`config.mk`:
```
export PLATFORM = ihp-sg13g2
export DESIGN_NAME = core_sequencer
export DESIGN_NICKNAME = d
export VERILOG_FILES = /design/src/rtl/core_sequencer.sv
export SDC_FILE = /design/constraint.sdc
export NUM_CORES = 1
export LEC_CHECK = 0
export ABC_CLOCK_PERIOD_IN_PS = 1600
export BUFFER_PORTS_ARGS = -buffer_cell sg13g2_buf_2
export CAP_MARGIN = 15
export CORE_ASPECT_RATIO = 0.7
export CORE_MARGIN = 22
export CORE_UTILIZATION = 46
export DETAILED_ROUTE_END_ITERATION = 7
export HOLD_SLACK_MARGIN = 0.1
export PLACE_DENSITY = 0.75
export SETUP_SLACK_MARGIN = 0.02
export SYNTH_ARGS = -nofsm -noshare
export SYNTH_HDL_FRONTEND = slang
export SYNTH_SLANG_ARGS = --single-unit
```
`constraint.sdc`:
```
create_clock -name clk_in -period 1.6 [get_ports clk_in]
set_clock_uncertainty 0.2 [all_clocks]
set_input_delay 0.32 -clock clk_in [delete_from_list [all_inputs] [get_ports clk_in]]
set_output_delay 0.32 -clock clk_in [all_outputs]
set_load 0.01 [all_outputs]
```
`src/rtl/core_sequencer.sv`:
```
// rtl/core_sequencer.sv - latency-aware fetch/execute sequencer with run/halt/step control
module core_sequencer #(
  parameter int                XLEN         = 32,
  parameter logic [XLEN-1:0]   RESET_PC     = '0,
  parameter int                IMEM_LATENCY = 2,
  parameter int                DMEM_LATENCY = 2,
  parameter int                CNT_WIDTH    = 32
) (
  input  logic                 clk_in,
  input  logic                 rst_n_in,
  input  logic                 run_in,
  input  logic                 step_in,
  input  logic                 halt_req_in,
  input  logic                 bp_en_in,
  input  logic [XLEN-1:0]      bp_addr_in,
  input  logic [31:0]          inst_in,
  input  logic                 is_load_in,
  input  logic [XLEN-1:0]      next_pc_in,
  output logic [XLEN-1:0]      pc_out,
  output logic                 commit_out,
  output logic [2:0]           state_out,
  output logic                 halted_out,
  output logic [1:0]           halt_cause_out,
  output logic [CNT_WIDTH-1:0] cycle_count_out,
  output logic [CNT_WIDTH-1:0] retired_count_out
);

  localparam int MAX_LAT = (IMEM_LATENCY > DMEM_LATENCY) ? IMEM_LATENCY : DMEM_LATENCY;
  localparam int WAIT_W  = (MAX_LAT > 1) ? $clog2(MAX_LAT) : 1;

  localparam logic [WAIT_W-1:0] IMEM_LAST = WAIT_W'(IMEM_LATENCY - 1);
  localparam logic [WAIT_W-1:0] DMEM_LAST = WAIT_W'(DMEM_LATENCY - 1);

  localparam logic [1:0] CAUSE_NONE = 2'd0;
  localparam logic [1:0] CAUSE_ZERO = 2'd1;
  localparam logic [1:0] CAUSE_BP   = 2'd2;
  localparam logic [1:0] CAUSE_EXT  = 2'd3;

  typedef enum logic [2:0] {
    ST_HALT   = 3'd0,
    ST_FETCH  = 3'd1,
    ST_EXEC   = 3'd2,
    ST_MEM    = 3'd3,
    ST_COMMIT = 3'd4
  } state_t;

  state_t                state_q, state_d;
  logic [WAIT_W-1:0]     wait_q, wait_d;
  logic [XLEN-1:0]       pc_q, pc_d;
  logic [1:0]            cause_q, cause_d;
  logic                  bp_skip_q, bp_skip_d;
  logic                  step_q, step_d;
  logic                  halt_pend_q, halt_pend_d;
  logic [CNT_WIDTH-1:0]  cycle_q, cycle_d;
  logic [CNT_WIDTH-1:0]  retired_q, retired_d;

  // Registered FSM state, PC, flags and counters; reset lands in HALT at RESET_PC
  always_ff @(posedge clk_in or negedge rst_n_in) begin
    if (!rst_n_in) begin
      state_q     <= ST_HALT;
      wait_q      <= '0;
      pc_q        <= RESET_PC;
      cause_q     <= CAUSE_NONE;
      bp_skip_q   <= 1'b0;
      step_q      <= 1'b0;
      halt_pend_q <= 1'b0;
      cycle_q     <= '0;
      retired_q   <= '0;
    end else begin
      state_q     <= state_d;
      wait_q      <= wait_d;
      pc_q        <= pc_d;
      cause_q     <= cause_d;
      bp_skip_q   <= bp_skip_d;
      step_q      <= step_d;
      halt_pend_q <= halt_pend_d;
      cycle_q     <= cycle_d;
      retired_q   <= retired_d;
    end
  end

  // Next-state logic: latency waits, breakpoint/zero-instruction/commit halts, counters
  always_comb begin
    state_d     = state_q;
    wait_d      = wait_q;
    pc_d        = pc_q;
    cause_d     = cause_q;
    bp_skip_d   = bp_skip_q;
    step_d      = step_q;
    halt_pend_d = halt_pend_q;

    // A short halt_req pulse mid-instruction is remembered until the next commit.
    if ((state_q != ST_HALT) && halt_req_in) begin
      halt_pend_d = 1'b1;
    end

    case (state_q)
      ST_HALT: begin
        if (run_in || step_in) begin
          state_d   = ST_FETCH;
          wait_d    = '0;
          bp_skip_d = 1'b1;
          step_d    = !run_in;
        end
      end
      ST_FETCH: begin
        if (wait_q == IMEM_LAST) begin
          wait_d    = '0;
          bp_skip_d = 1'b0;
          if (bp_en_in && (pc_q == bp_addr_in) && !bp_skip_q) begin
            state_d = ST_HALT;
            cause_d = CAUSE_BP;
          end else begin
            state_d = ST_EXEC;
          end
        end else begin
          wait_d = wait_q + 1'b1;
        end
      end
      ST_EXEC: begin
        if (inst_in == 32'd0) begin
          state_d = ST_HALT;
          cause_d = CAUSE_ZERO;
        end else if (is_load_in) begin
          state_d = ST_MEM;
          wait_d  = '0;
        end else begin
          state_d = ST_COMMIT;
        end
      end
      ST_MEM: begin
        if (wait_q == DMEM_LAST) begin
          wait_d  = '0;
          state_d = ST_COMMIT;
        end else begin
          wait_d = wait_q + 1'b1;
        end
      end
      ST_COMMIT: begin
        pc_d   = next_pc_in;
        wait_d = '0;
        if (step_q || !run_in || halt_req_in || halt_pend_q) begin
          state_d = ST_HALT;
          cause_d = CAUSE_EXT;
        end else begin
          state_d = ST_FETCH;
        end
      end
      default: begin
        state_d = ST_HALT;
        wait_d  = '0;
      end
    endcase

    // Any halt consumes a pending step or halt request.
    if (state_d == ST_HALT) begin
      step_d      = 1'b0;
      halt_pend_d = 1'b0;
    end

    cycle_d = cycle_q;
    if ((state_q != ST_HALT) && (cycle_q != '1)) begin
      cycle_d = cycle_q + 1'b1;
    end

    retired_d = retired_q;
    if ((state_q == ST_COMMIT) && (retired_q != '1)) begin
      retired_d = retired_q + 1'b1;
    end
  end

  assign pc_out            = pc_q;
  assign commit_out        = (state_q == ST_COMMIT);
  assign state_out         = state_q;
  assign halted_out        = (state_q == ST_HALT);
  assign halt_cause_out    = cause_q;
  assign cycle_count_out   = cycle_q;
  assign retired_count_out = retired_q;

endmodule

```
==> metrics.txt, run 1 <==
outcome=complete, but fails checks; failing checks=fanout limit; die height=164.1 µm; initial cell density of the core=47.21%; Antenna diodes=0; pre-CTS worst setup slack=-86.47 ps; clock sinks=between 100 and 150; largest net degree at the start of global routing=17; mapped cell area=about 0.0095 mm²; Critical Path Source Type=register; routed via count=a little under 5000; NumNets Final=about 920; CTS Buf Count=17; placed cell areas=~0.012 mm²; setup TNS=0 ps; Final WS setup=58.79 ps; worst-path fanout max=4; Fmax=around 0.65 GHz; CTS H-tree lvls=4; Synth top area share=54.26%; Core Area=about 0.02 mm²; I/O Buffers=205; Root Buffer=buf_8; Seq cells post-synth=105; GP Congestion=roughly 0.56; GRT Util Overall=9.016%; Hold Crit Depth=1; antenna violations before repair=0; PwrDens=664.7 mW/mm²; Reg2Reg Depth=7; sequential share of the synthesized area=54.26%; ANT nets after route=0; Vias/cell=a little under 6; CP Class=reg -> reg; Distinct cells, synth=30; die area=0.03538 mm²; Post-Place Cells=approximately 740; WP data required=1570 ps; Top delay family on crit path=simple AND/OR/NAND/NOR gates; Total Wirelength=24120 µm; Area contributors post-synth=dfrbpq_1 54%, mux2_1 7.5%, xnor2_1 6.4%, xor2_1 4.9%, nand4_1 3.3%; drt pass-1 iters=4; detailed placement HPWL=18750 µm; TritonCTS clock tree=built; relative slew slack=88.47%; RSZ-0062 raised after global routing=yes; chip width=between 200 and 250 µm; cells along the critical path=nand4_1 > or4_1 > buf_1 > buf_1 > nor3_1 > nand4_1 > xnor2_1; fin area=0.01340 mm²; area delta synth->final=41.36%; global-route wire length before repair=~36000 µm; Taps Inserted=0; share of layout cells above drive strength 1=approximately a third; Setup violations, final=0; Slew @ Worst Pin=just under 300 ps; vias in the first global route=around 5000; grt ovf=0; Final Cycle Share=between 90% and 100%; Slew Limit Fails=0; CP max stage delay=roughly 280 ps; Synth area leader=dfrbpq_1; Max-Cap Viols=0; Hold WS=slightly below 90 ps; type of the tightest min-delay check=reg -> reg; CP max stage cell=or4_1; final hold violations=0; I/O pins=approximately 210; Final min period=1541 ps; DRC Markers=0; WL per Instance=29.46 µm; CP Depth=7; iteration-0 DRC count of the detailed router=~210; crit end category=register; FP Rows=31; max-fanout violation count=1; yosys warns=1; total power after layout=8.907 mW; worst vdd ir=15470 µV; synthesized area per cell=~20 µm²; syn_nets=586; Buf/Inv on CP=2; post-layout util=66.74%; Clock Latency Late Sink=~290 ps; Static Leak=525.9 nW; CP Data Arrival Time=1510 ps; Clk pin slew, worst setup/hold paths=30 ps; Max Root-Sink Buffers=2; synthesized instance count=483; number of fill cells=930; Post-Layout Cell Count=819
==> power by group <==
group	switching, mW	internal, mW	total [mW]
Combinational	0.880	1.03	1.91
Clock	0.755	1.51	2.26
Sequential	0.346	4.39	4.73
==> per-layer routing <==
layer | global-route usage, % | share of wire [%] | up-vias | wire [µm]
Metal5 | 0 | 0 | - | 0
Metal3 | 13.55 | 43 | 101 | 10290
Metal1 | - | - | 2481 | -
Metal2 | 23.64 | 55 | 2269 | 13200
Metal4 | 0.08992 | 2.7 | 0 | 640
==> flip-flops by register name, summed over array words and instances, names as in the netlist <==
name	flops
halt_pend_q	1
halt_cause_out	2
pc_out	32
cycle_count_out	32
retired_count_out	32
state_out	3
wait_q	1
step_q	1
bp_skip_q	1
==> worst paths after layout <==
check                                    start                    end  slack (ps)
setup / recovery           cycle_count_out[11]    cycle_count_out[22]          60
hold / removal             cycle_count_out[17]    cycle_count_out[17]          90
setup reg to reg           cycle_count_out[11]    cycle_count_out[22]          60
hold reg to reg            cycle_count_out[17]    cycle_count_out[17]          90
max in group asynchronous             rst_n_in  retired_count_out[29]         700
min in group asynchronous             rst_n_in  retired_count_out[26]         180
==> placed cells by master (no fill, tap or decap), types with 2 or more instances in the layout <==
master	n
buf_2	217
dfrbpq_1	95
buf_1	66
xnor2_1	42
dlygate4sd3_1	40
mux2_1	39
xor2_1	32
nand4_1	29
nand3_1	27
inv_1	24
nand2_1	21
a21oi_1	17
nor2_1	17
buf_16	16
nor4_1	15
nor3_1	14
and2_1	14
o21ai_1	13
and3_1	10
dfrbpq_2	10
and4_1	9
nor4_2	8
nand2b_1	7
a22oi_1	6
or2_1	4
a21o_1	4
buf_4	4
or3_1	3
nor2b_1	3
buf_8	3
nand3b_1	2
==> logic make-up (layout without fill, tap and decap cells) <==
| kind of cell | Yosys count | in the layout | share of synthesized area (%) |
|---|---|---|---|
| compound gates | 41 | 41 | 4.247 |
| xor+xnor | 74 | 74 | 11.33 |
| buf+inv | 34 | 370 | 2.526 |
| flops | 105 | 105 | 54.26 |
| mux | 39 | 39 | 7.464 |
| simple gates | 190 | 190 | 20.17 |
==> layout make-up <==
cell class	instances	area [µm²]	area share, %
Sequential cell	105	5162	38.52
Timing Repair Buffer	329	3206	23.92
Inverter	17	92.53	0.6905
Multi-Input combinational cell	344	4153	30.99
Clock buffer	17	749.3	5.592
Clock inverter	7	38.10	0.2843
==> synth_stat cells, drive strengths merged <==
cell type	number
or2	5
dfrbpq	105
or3	3
nor2b	3
mux2	39
a221oi	1
o21ai	13
nor2	18
nand3	27
and3	11
a22oi	6
inv	17
xor2	32
xnor2	42
nand2	21
nor4	23
nand4	29
or4	1
and4	10
a21o	4
and2	15
nand2b	7
nor3	15
nand3b	2
buf	17
a21oi	17
==> what timing repair did <==
action	4_1_cts	5_1_grt
pin swaps	2	20
cloned	0	0
setup buffers	3	15
gates resized for setup	3	23
hold endpoints to repair	40	0
hold buffers	40	0
endpoints found under the setup margin	7	49
Power figures use the tool's default switching activity.
==> run 2, diff against run 1 <==
- ABC_AREA: not set -> 1
==> run 2 against run 1 <==
Against the previous run: the run ends with fanout limit, setup timing unresolved; die area up 2.0%; cell count up 31%; count of clock-buffer cells in the layout up 8; critical path depth up 21; fmax down 44%; sequential power about the same; first-iteration DRC count up 17%; global-route usage up 1.4 points; area after synthesis up 2.7%; non-clock buffer count up 147; highest routed layer unchanged.
==> metrics.txt, run 2 <==
outcome=complete, but fails checks; failing checks=fanout limit, setup timing; pre-CTS worst setup slack=-1036 ps; largest family of logic cells by synthesized area=simple AND/OR/NAND/NOR gates; Seq cells post-synth=105; synthesized area per cell=approximately 17 µm²; antenna violations before repair=0; Area contributors post-synth=dfrbpq_1 53%, nand2_1 7.3%, xnor2_1 5.4%, mux2_1 4.5%, nand3_1 4.5%; top-count cell post-synth=dfrbpq_1; die height=165.7 µm; sequential share of the synthesized area=52.84%; Fmax=around 0.36 GHz; Slew @ Worst Pin=385.2 ps; Static Leak=just under 500 nW; Core Area=0.02102 mm²; fin area=0.01524 mm²; Final min period=2758 ps; global-route wire length before repair=43080 µm; most common cell after layout, fill and taps aside=buf_2; CP Class=reg -> reg; type of the tightest min-delay check=in -> async; Synth top area share=52.84%; Taps Inserted=0; Metal3 WL=11760 µm; Distinct cells, synth=30; PwrDens=roughly 640 mW/mm²; Antenna diodes=0; vias in the first global route=a little over 6000; max-fanout violation count=1; Hold WS=107.3 ps; reg2reg setup slack=-1160 ps; routed via count=5967; yosys warns=1; I/O pins=206; RSZ-0062 raised after global routing=yes; chip width=approximately 220 µm; Clock Latency Late Sink=300 ps; CP max stage delay=190 ps; Setup violations, final=64; NumNets Final=1164; Final Cycle Share=172.3%; Routed Metal2 length=roughly 16000 µm; WL per Instance=26.82 µm; post-layout util=72.51%; I/O Buffers=205; clock sinks=105; Vias/cell=between 5 and 6; GRT Util Overall=10.38%; Total Wirelength=between 20000 and 30000 µm; placed cell areas=~0.013 mm²; mux contribution to synthesized area=4.474%; drt pass-1 iters=4; critical path's most frequent cell=nand2_2; CTS H-tree lvls=4; highest routed layer=Metal4; worst-path fanout max=2; Post-Place Cells=930; TritonCTS clock tree=built; Synth area leader=dfrbpq_1; Max-Cap Viols=0; Max Root-Sink Buffers=2; iteration-0 DRC count of the detailed router=251; simple-gate share of the synthesized area=24.72%; largest net degree at the start of global routing=17; Clk pin slew, worst setup/hold paths=30 ps; die area=about 0.036 mm²; share of layout cells above drive strength 1=about a third; detailed placement HPWL=~21000 µm; total power after layout=9.830 mW; ANT nets after route=0; Post-synth top cells=105 x dfrbpq_1, 98 x nand2_1, 55 x inv_1; synthesized instance count=581; Post-Layout Cell Count=1074; most frequent cells in the layout=229 x buf_2, 204 x buf_1, 97 x dfrbpq_1; Synth Flop Type=dfrbpq_1; area delta synth->final=56.57%; mapped cell area=0.009734 mm²; Root Buffer=buf_8; Critical Path Source Type=register; Final WS setup=-1158 ps; Metal4 WL post-DR=1356 µm; FP Rows=32; initial cell density of the core=46.31%; final hold violations=0; post-synthesis xor/xnor area fraction=a little under 9%; relative slew slack=84.64%; DRC Markers=0; CTS Buf Count=17; area fraction in compound gates after synthesis=4.303%; setup TNS=-53310 ps; crit end category=register; CP Data Arrival Time=2730 ps; syn_nets=684; GP Congestion=0.6336; CP max stage cell=dfrbpq_2; WP data required=between 1500 and 2000 ps; worst vdd ir=11040 µV; Slew Limit Fails=0; grt ovf=0
[run 2: timing repair]
action / in CTS / in global routing
endpoints found under the hold margin: 37 / 0
pin swaps: 7 / 23
setup endpoints to repair: 68 / 74
gates resized for setup: 34 / 60
hold buffers: 38 / 0
setup buffers: 55 / 42
gates cloned: 0 / 0
[run 2: layer usage]
metal / GRT usage, % / vias to the layer above
Metal1: - / 2989
Metal2: 26.50 / 2792
Metal3: 15.49 / 186
Metal4: 0.8887 / 0
Metal5: 0 / -
[run 2: power breakdown]
part	internal [mW]	total, mW	switching [mW]
clock	1.57	2.37	0.802
sequential	4.41	4.70	0.285
combinational	1.33	2.76	1.43
total	7.31	9.83	2.52
[run 2: layout make-up]
type | instances | area (µm²)
Fill cell | 912 | 5777
Sequential cell | 105 | 5158
Multi-Input combinational cell | 406 | 4520
Timing Repair Buffer | 476 | 4409
Clock buffer | 25 | 807.4
Inverter | 55 | 308.4
Clock inverter | 7 | 38.10
[run 2: path summary, 6_finish.rpt]
check	from	to	depth (start not counted)
worst max-delay path	cycle_count_out[1]	cycle_count_out[23]	28
worst min-delay path	rst_n_in	retired_count_out[22]	1
worst max register to register	cycle_count_out[1]	cycle_count_out[23]	28
worst min register to register	halt_cause_out[1]	halt_cause_out[1]	2
max in group asynchronous	rst_n_in	retired_count_out[14]	4
min in group clk_in	halt_cause_out[1]	halt_cause_out[1]	2
[run 2: critical path: cells and delay by family (launching register included)]
family                    cells  cell delay (ps)
DFF                           1              190
and+or+nand+nor              20             1620
buffers and inverters         7              520
xor gates and xnor gates      1              120
[run 2: cells by family after synthesis]
family                 Yosys count
AND/OR/NAND/NOR                278
flip-flops                     105
buffers and inverters           70
XOR/XNOR                        60
AO/OA/AOI/OAI                   44
multiplexers                    24
==> run 3, diff against run 2 <==
- CORE_MARGIN: 22 -> not set
==> run 3 against run 2 <==
Against the previous run: combinational power down 2%; total power down 0.56%; the run still ends with fanout limit, setup timing unresolved; setup slack better by 120 ps; first-iteration DRC count up 30%.
==> metrics.txt, run 3 (synthesis results as in run 2) <==
DRC Markers=0; FP Rows=31; Total Wirelength=27910 µm; antenna violations before repair=0; most frequent cells in the layout=225 x buf_2, 202 x buf_1, 97 x dfrbpq_1; TritonCTS clock tree=built; Final Cycle Share=165.1%; Root Buffer=buf_8; Clk pin slew, worst setup/hold paths=approximately 30 ps; detailed placement HPWL=20010 µm; share of layout cells above drive strength 1=approximately 33%; CTS H-tree lvls=4; I/O pins=206; die height=156.7 µm; most common cell after layout, fill and taps aside=buf_2; type of the tightest min-delay check=reg -> reg; ANT nets after route=0; RSZ-0062 raised after global routing=yes; Clock Latency Late Sink=300 ps; Core Area=about 0.020 mm²; Slew @ Worst Pin=371.6 ps; crit end category=register; routed via count=5897; Hold Crit Depth=2; Critical Path Source Type=register; Post-Layout Cell Count=1068; Final WS setup=-1042 ps; GRT Util Overall=11.22%; Antenna diodes=0; Final min period=2642 ps; pre-CTS worst setup slack=-950.8 ps; Vias/cell=roughly 5.5; CP Data Arrival Time=2620 ps; grt ovf=0; drt pass-1 iters=4; CP Class=reg -> reg; post-layout util=74.52%; WL per Instance=26.13 µm; final hold violations=0; largest net degree at the start of global routing=17; Max Root-Sink Buffers=2; global-route wire length before repair=42080 µm; PwrDens=between 600 and 700 mW/mm²; CTS Buf Count=17; iteration-0 DRC count of the detailed router=326; relative slew slack=85.18%; GP Congestion=0.6180; initial cell density of the core=47.94%; I/O Buffers=205; Slew Limit Fails=0; max-fanout violation count=1; number of fill cells=850; vias in the first global route=6171; area delta synth->final=55.43%; chip width=208.9 µm; die area=0.03273 mm²; Hold WS=around 97 ps; failing checks=fanout limit, setup timing; NumNets Final=about 1200; Post-Place Cells=929; Reg2Reg Depth=25; clock sinks=105; outcome=complete, but fails checks; WP data required=1580 ps; Fmax=0.3785 GHz; worst vdd ir=approximately 25000 µV; Max-Cap Viols=0; worst-path fanout max=7; Taps Inserted=0; Setup violations, final=between 60 and 70; Static Leak=between 400 and 500 nW
-- run 3: changes by cell type in the layout (fill, tap and decap cells not counted), moves of 2 or more --
cell | previous run | this run
nand2_1 | 50 | 64
nand2_2 | 57 | 43
buf_2 | 229 | 225
nor2_1 | 27 | 30
nor2_2 | 12 | 9
a21oi_1 | 19 | 17
a21oi_2 | 4 | 6
buf_1 | 204 | 202
buf_4 | 2 | 4
nor2b_1 | 14 | 12
nor2b_2 | 8 | 10
-- run 3: layout make-up --
type	instances	area (µm²)	share of cell area [%]
inverters	55	310.3	2.051
clock inverters	7	38.10	0.2518
flip-flops and latches	105	5158	34.09
multi-input cells	406	4469	29.54
repair buffers	470	4347	28.73
clock buffers	25	807.4	5.336
-- run 3: worst max-delay path, stage by stage (launching register included) --
cell,delay (ps)
dfrbpq_2,190
nand2_2,60
nor2b_2,70
nand2_2,60
nor2b_2,70
nand2_2,60
nor2b_2,70
nand2_2,70
nor2b_2,80
nand2_2,70
nor2b_2,60
nand3_1,130
nor3_2,120
nand3_1,150
nor2b_2,70
nand2_2,60
nor2_2,80
nand2_2,70
nor2b_2,70
nand2_2,60
nor4_2,120
nand3_1,150
buf_2,150
buf_4,100
nand3_1,50
nand2_1,70
-- run 3: timing repair --
item / in CTS / in global routing
hold buffers: 37 / 0
pin swaps: 7 / 13
setup endpoints to repair: 68 / 76
hold endpoints to repair: 39 / 0
gates resized for setup: 16 / 65
setup buffers: 61 / 17
cloned: 0 / 0
-- run 3: per-stage QoR --
stage | setup TNS (ps) | instance area [µm²] | power [mW]
2_1_floorplan | -44500 | 9883 | 5.912
3_3_place_gp | -40310 | 12810 | 6.982
3_5_place_dp | -48450 | 12810 | 7.082
4_1_cts | -44420 | 14760 | 9.603
5_1_grt | -65670 | 15130 | 10.16
6_report | -52360 | 15130 | 9.775
-- run 3: power breakdown --
part / switching [mW] / total (mW) / internal [mW]
clock: 0.800 / 2.37 / 1.57
sequential: 0.288 / 4.70 / 4.41
combinational: 1.43 / 2.71 / 1.28
total: 2.51 / 9.77 / 7.26
-- run 3: layer usage --
layer / share of wire (%) / routed length (µm) / vias to the layer above / global-route usage, %
Metal4: 4.6 / 1276 / 0 / 0.4071
Metal2: 55 / 15310 / 2702 / 29.88
Metal5: 0 / 0 / - / 0
Metal1: - / - / 2982 / -
Metal3: 41 / 11330 / 213 / 16.47
-- run 3: worst paths after layout --
path,start,endpoint,slack (ps)
worst max-delay path,cycle_count_out[0],cycle_count_out[18],-1040
worst min-delay path,halt_pend_q,halt_pend_q,100
worst max register to register,cycle_count_out[0],cycle_count_out[18],-1040
worst min register to register,halt_pend_q,halt_pend_q,100
max in group asynchronous,rst_n_in,pc_out[9],280
min in group asynchronous,rst_n_in,retired_count_out[4],430
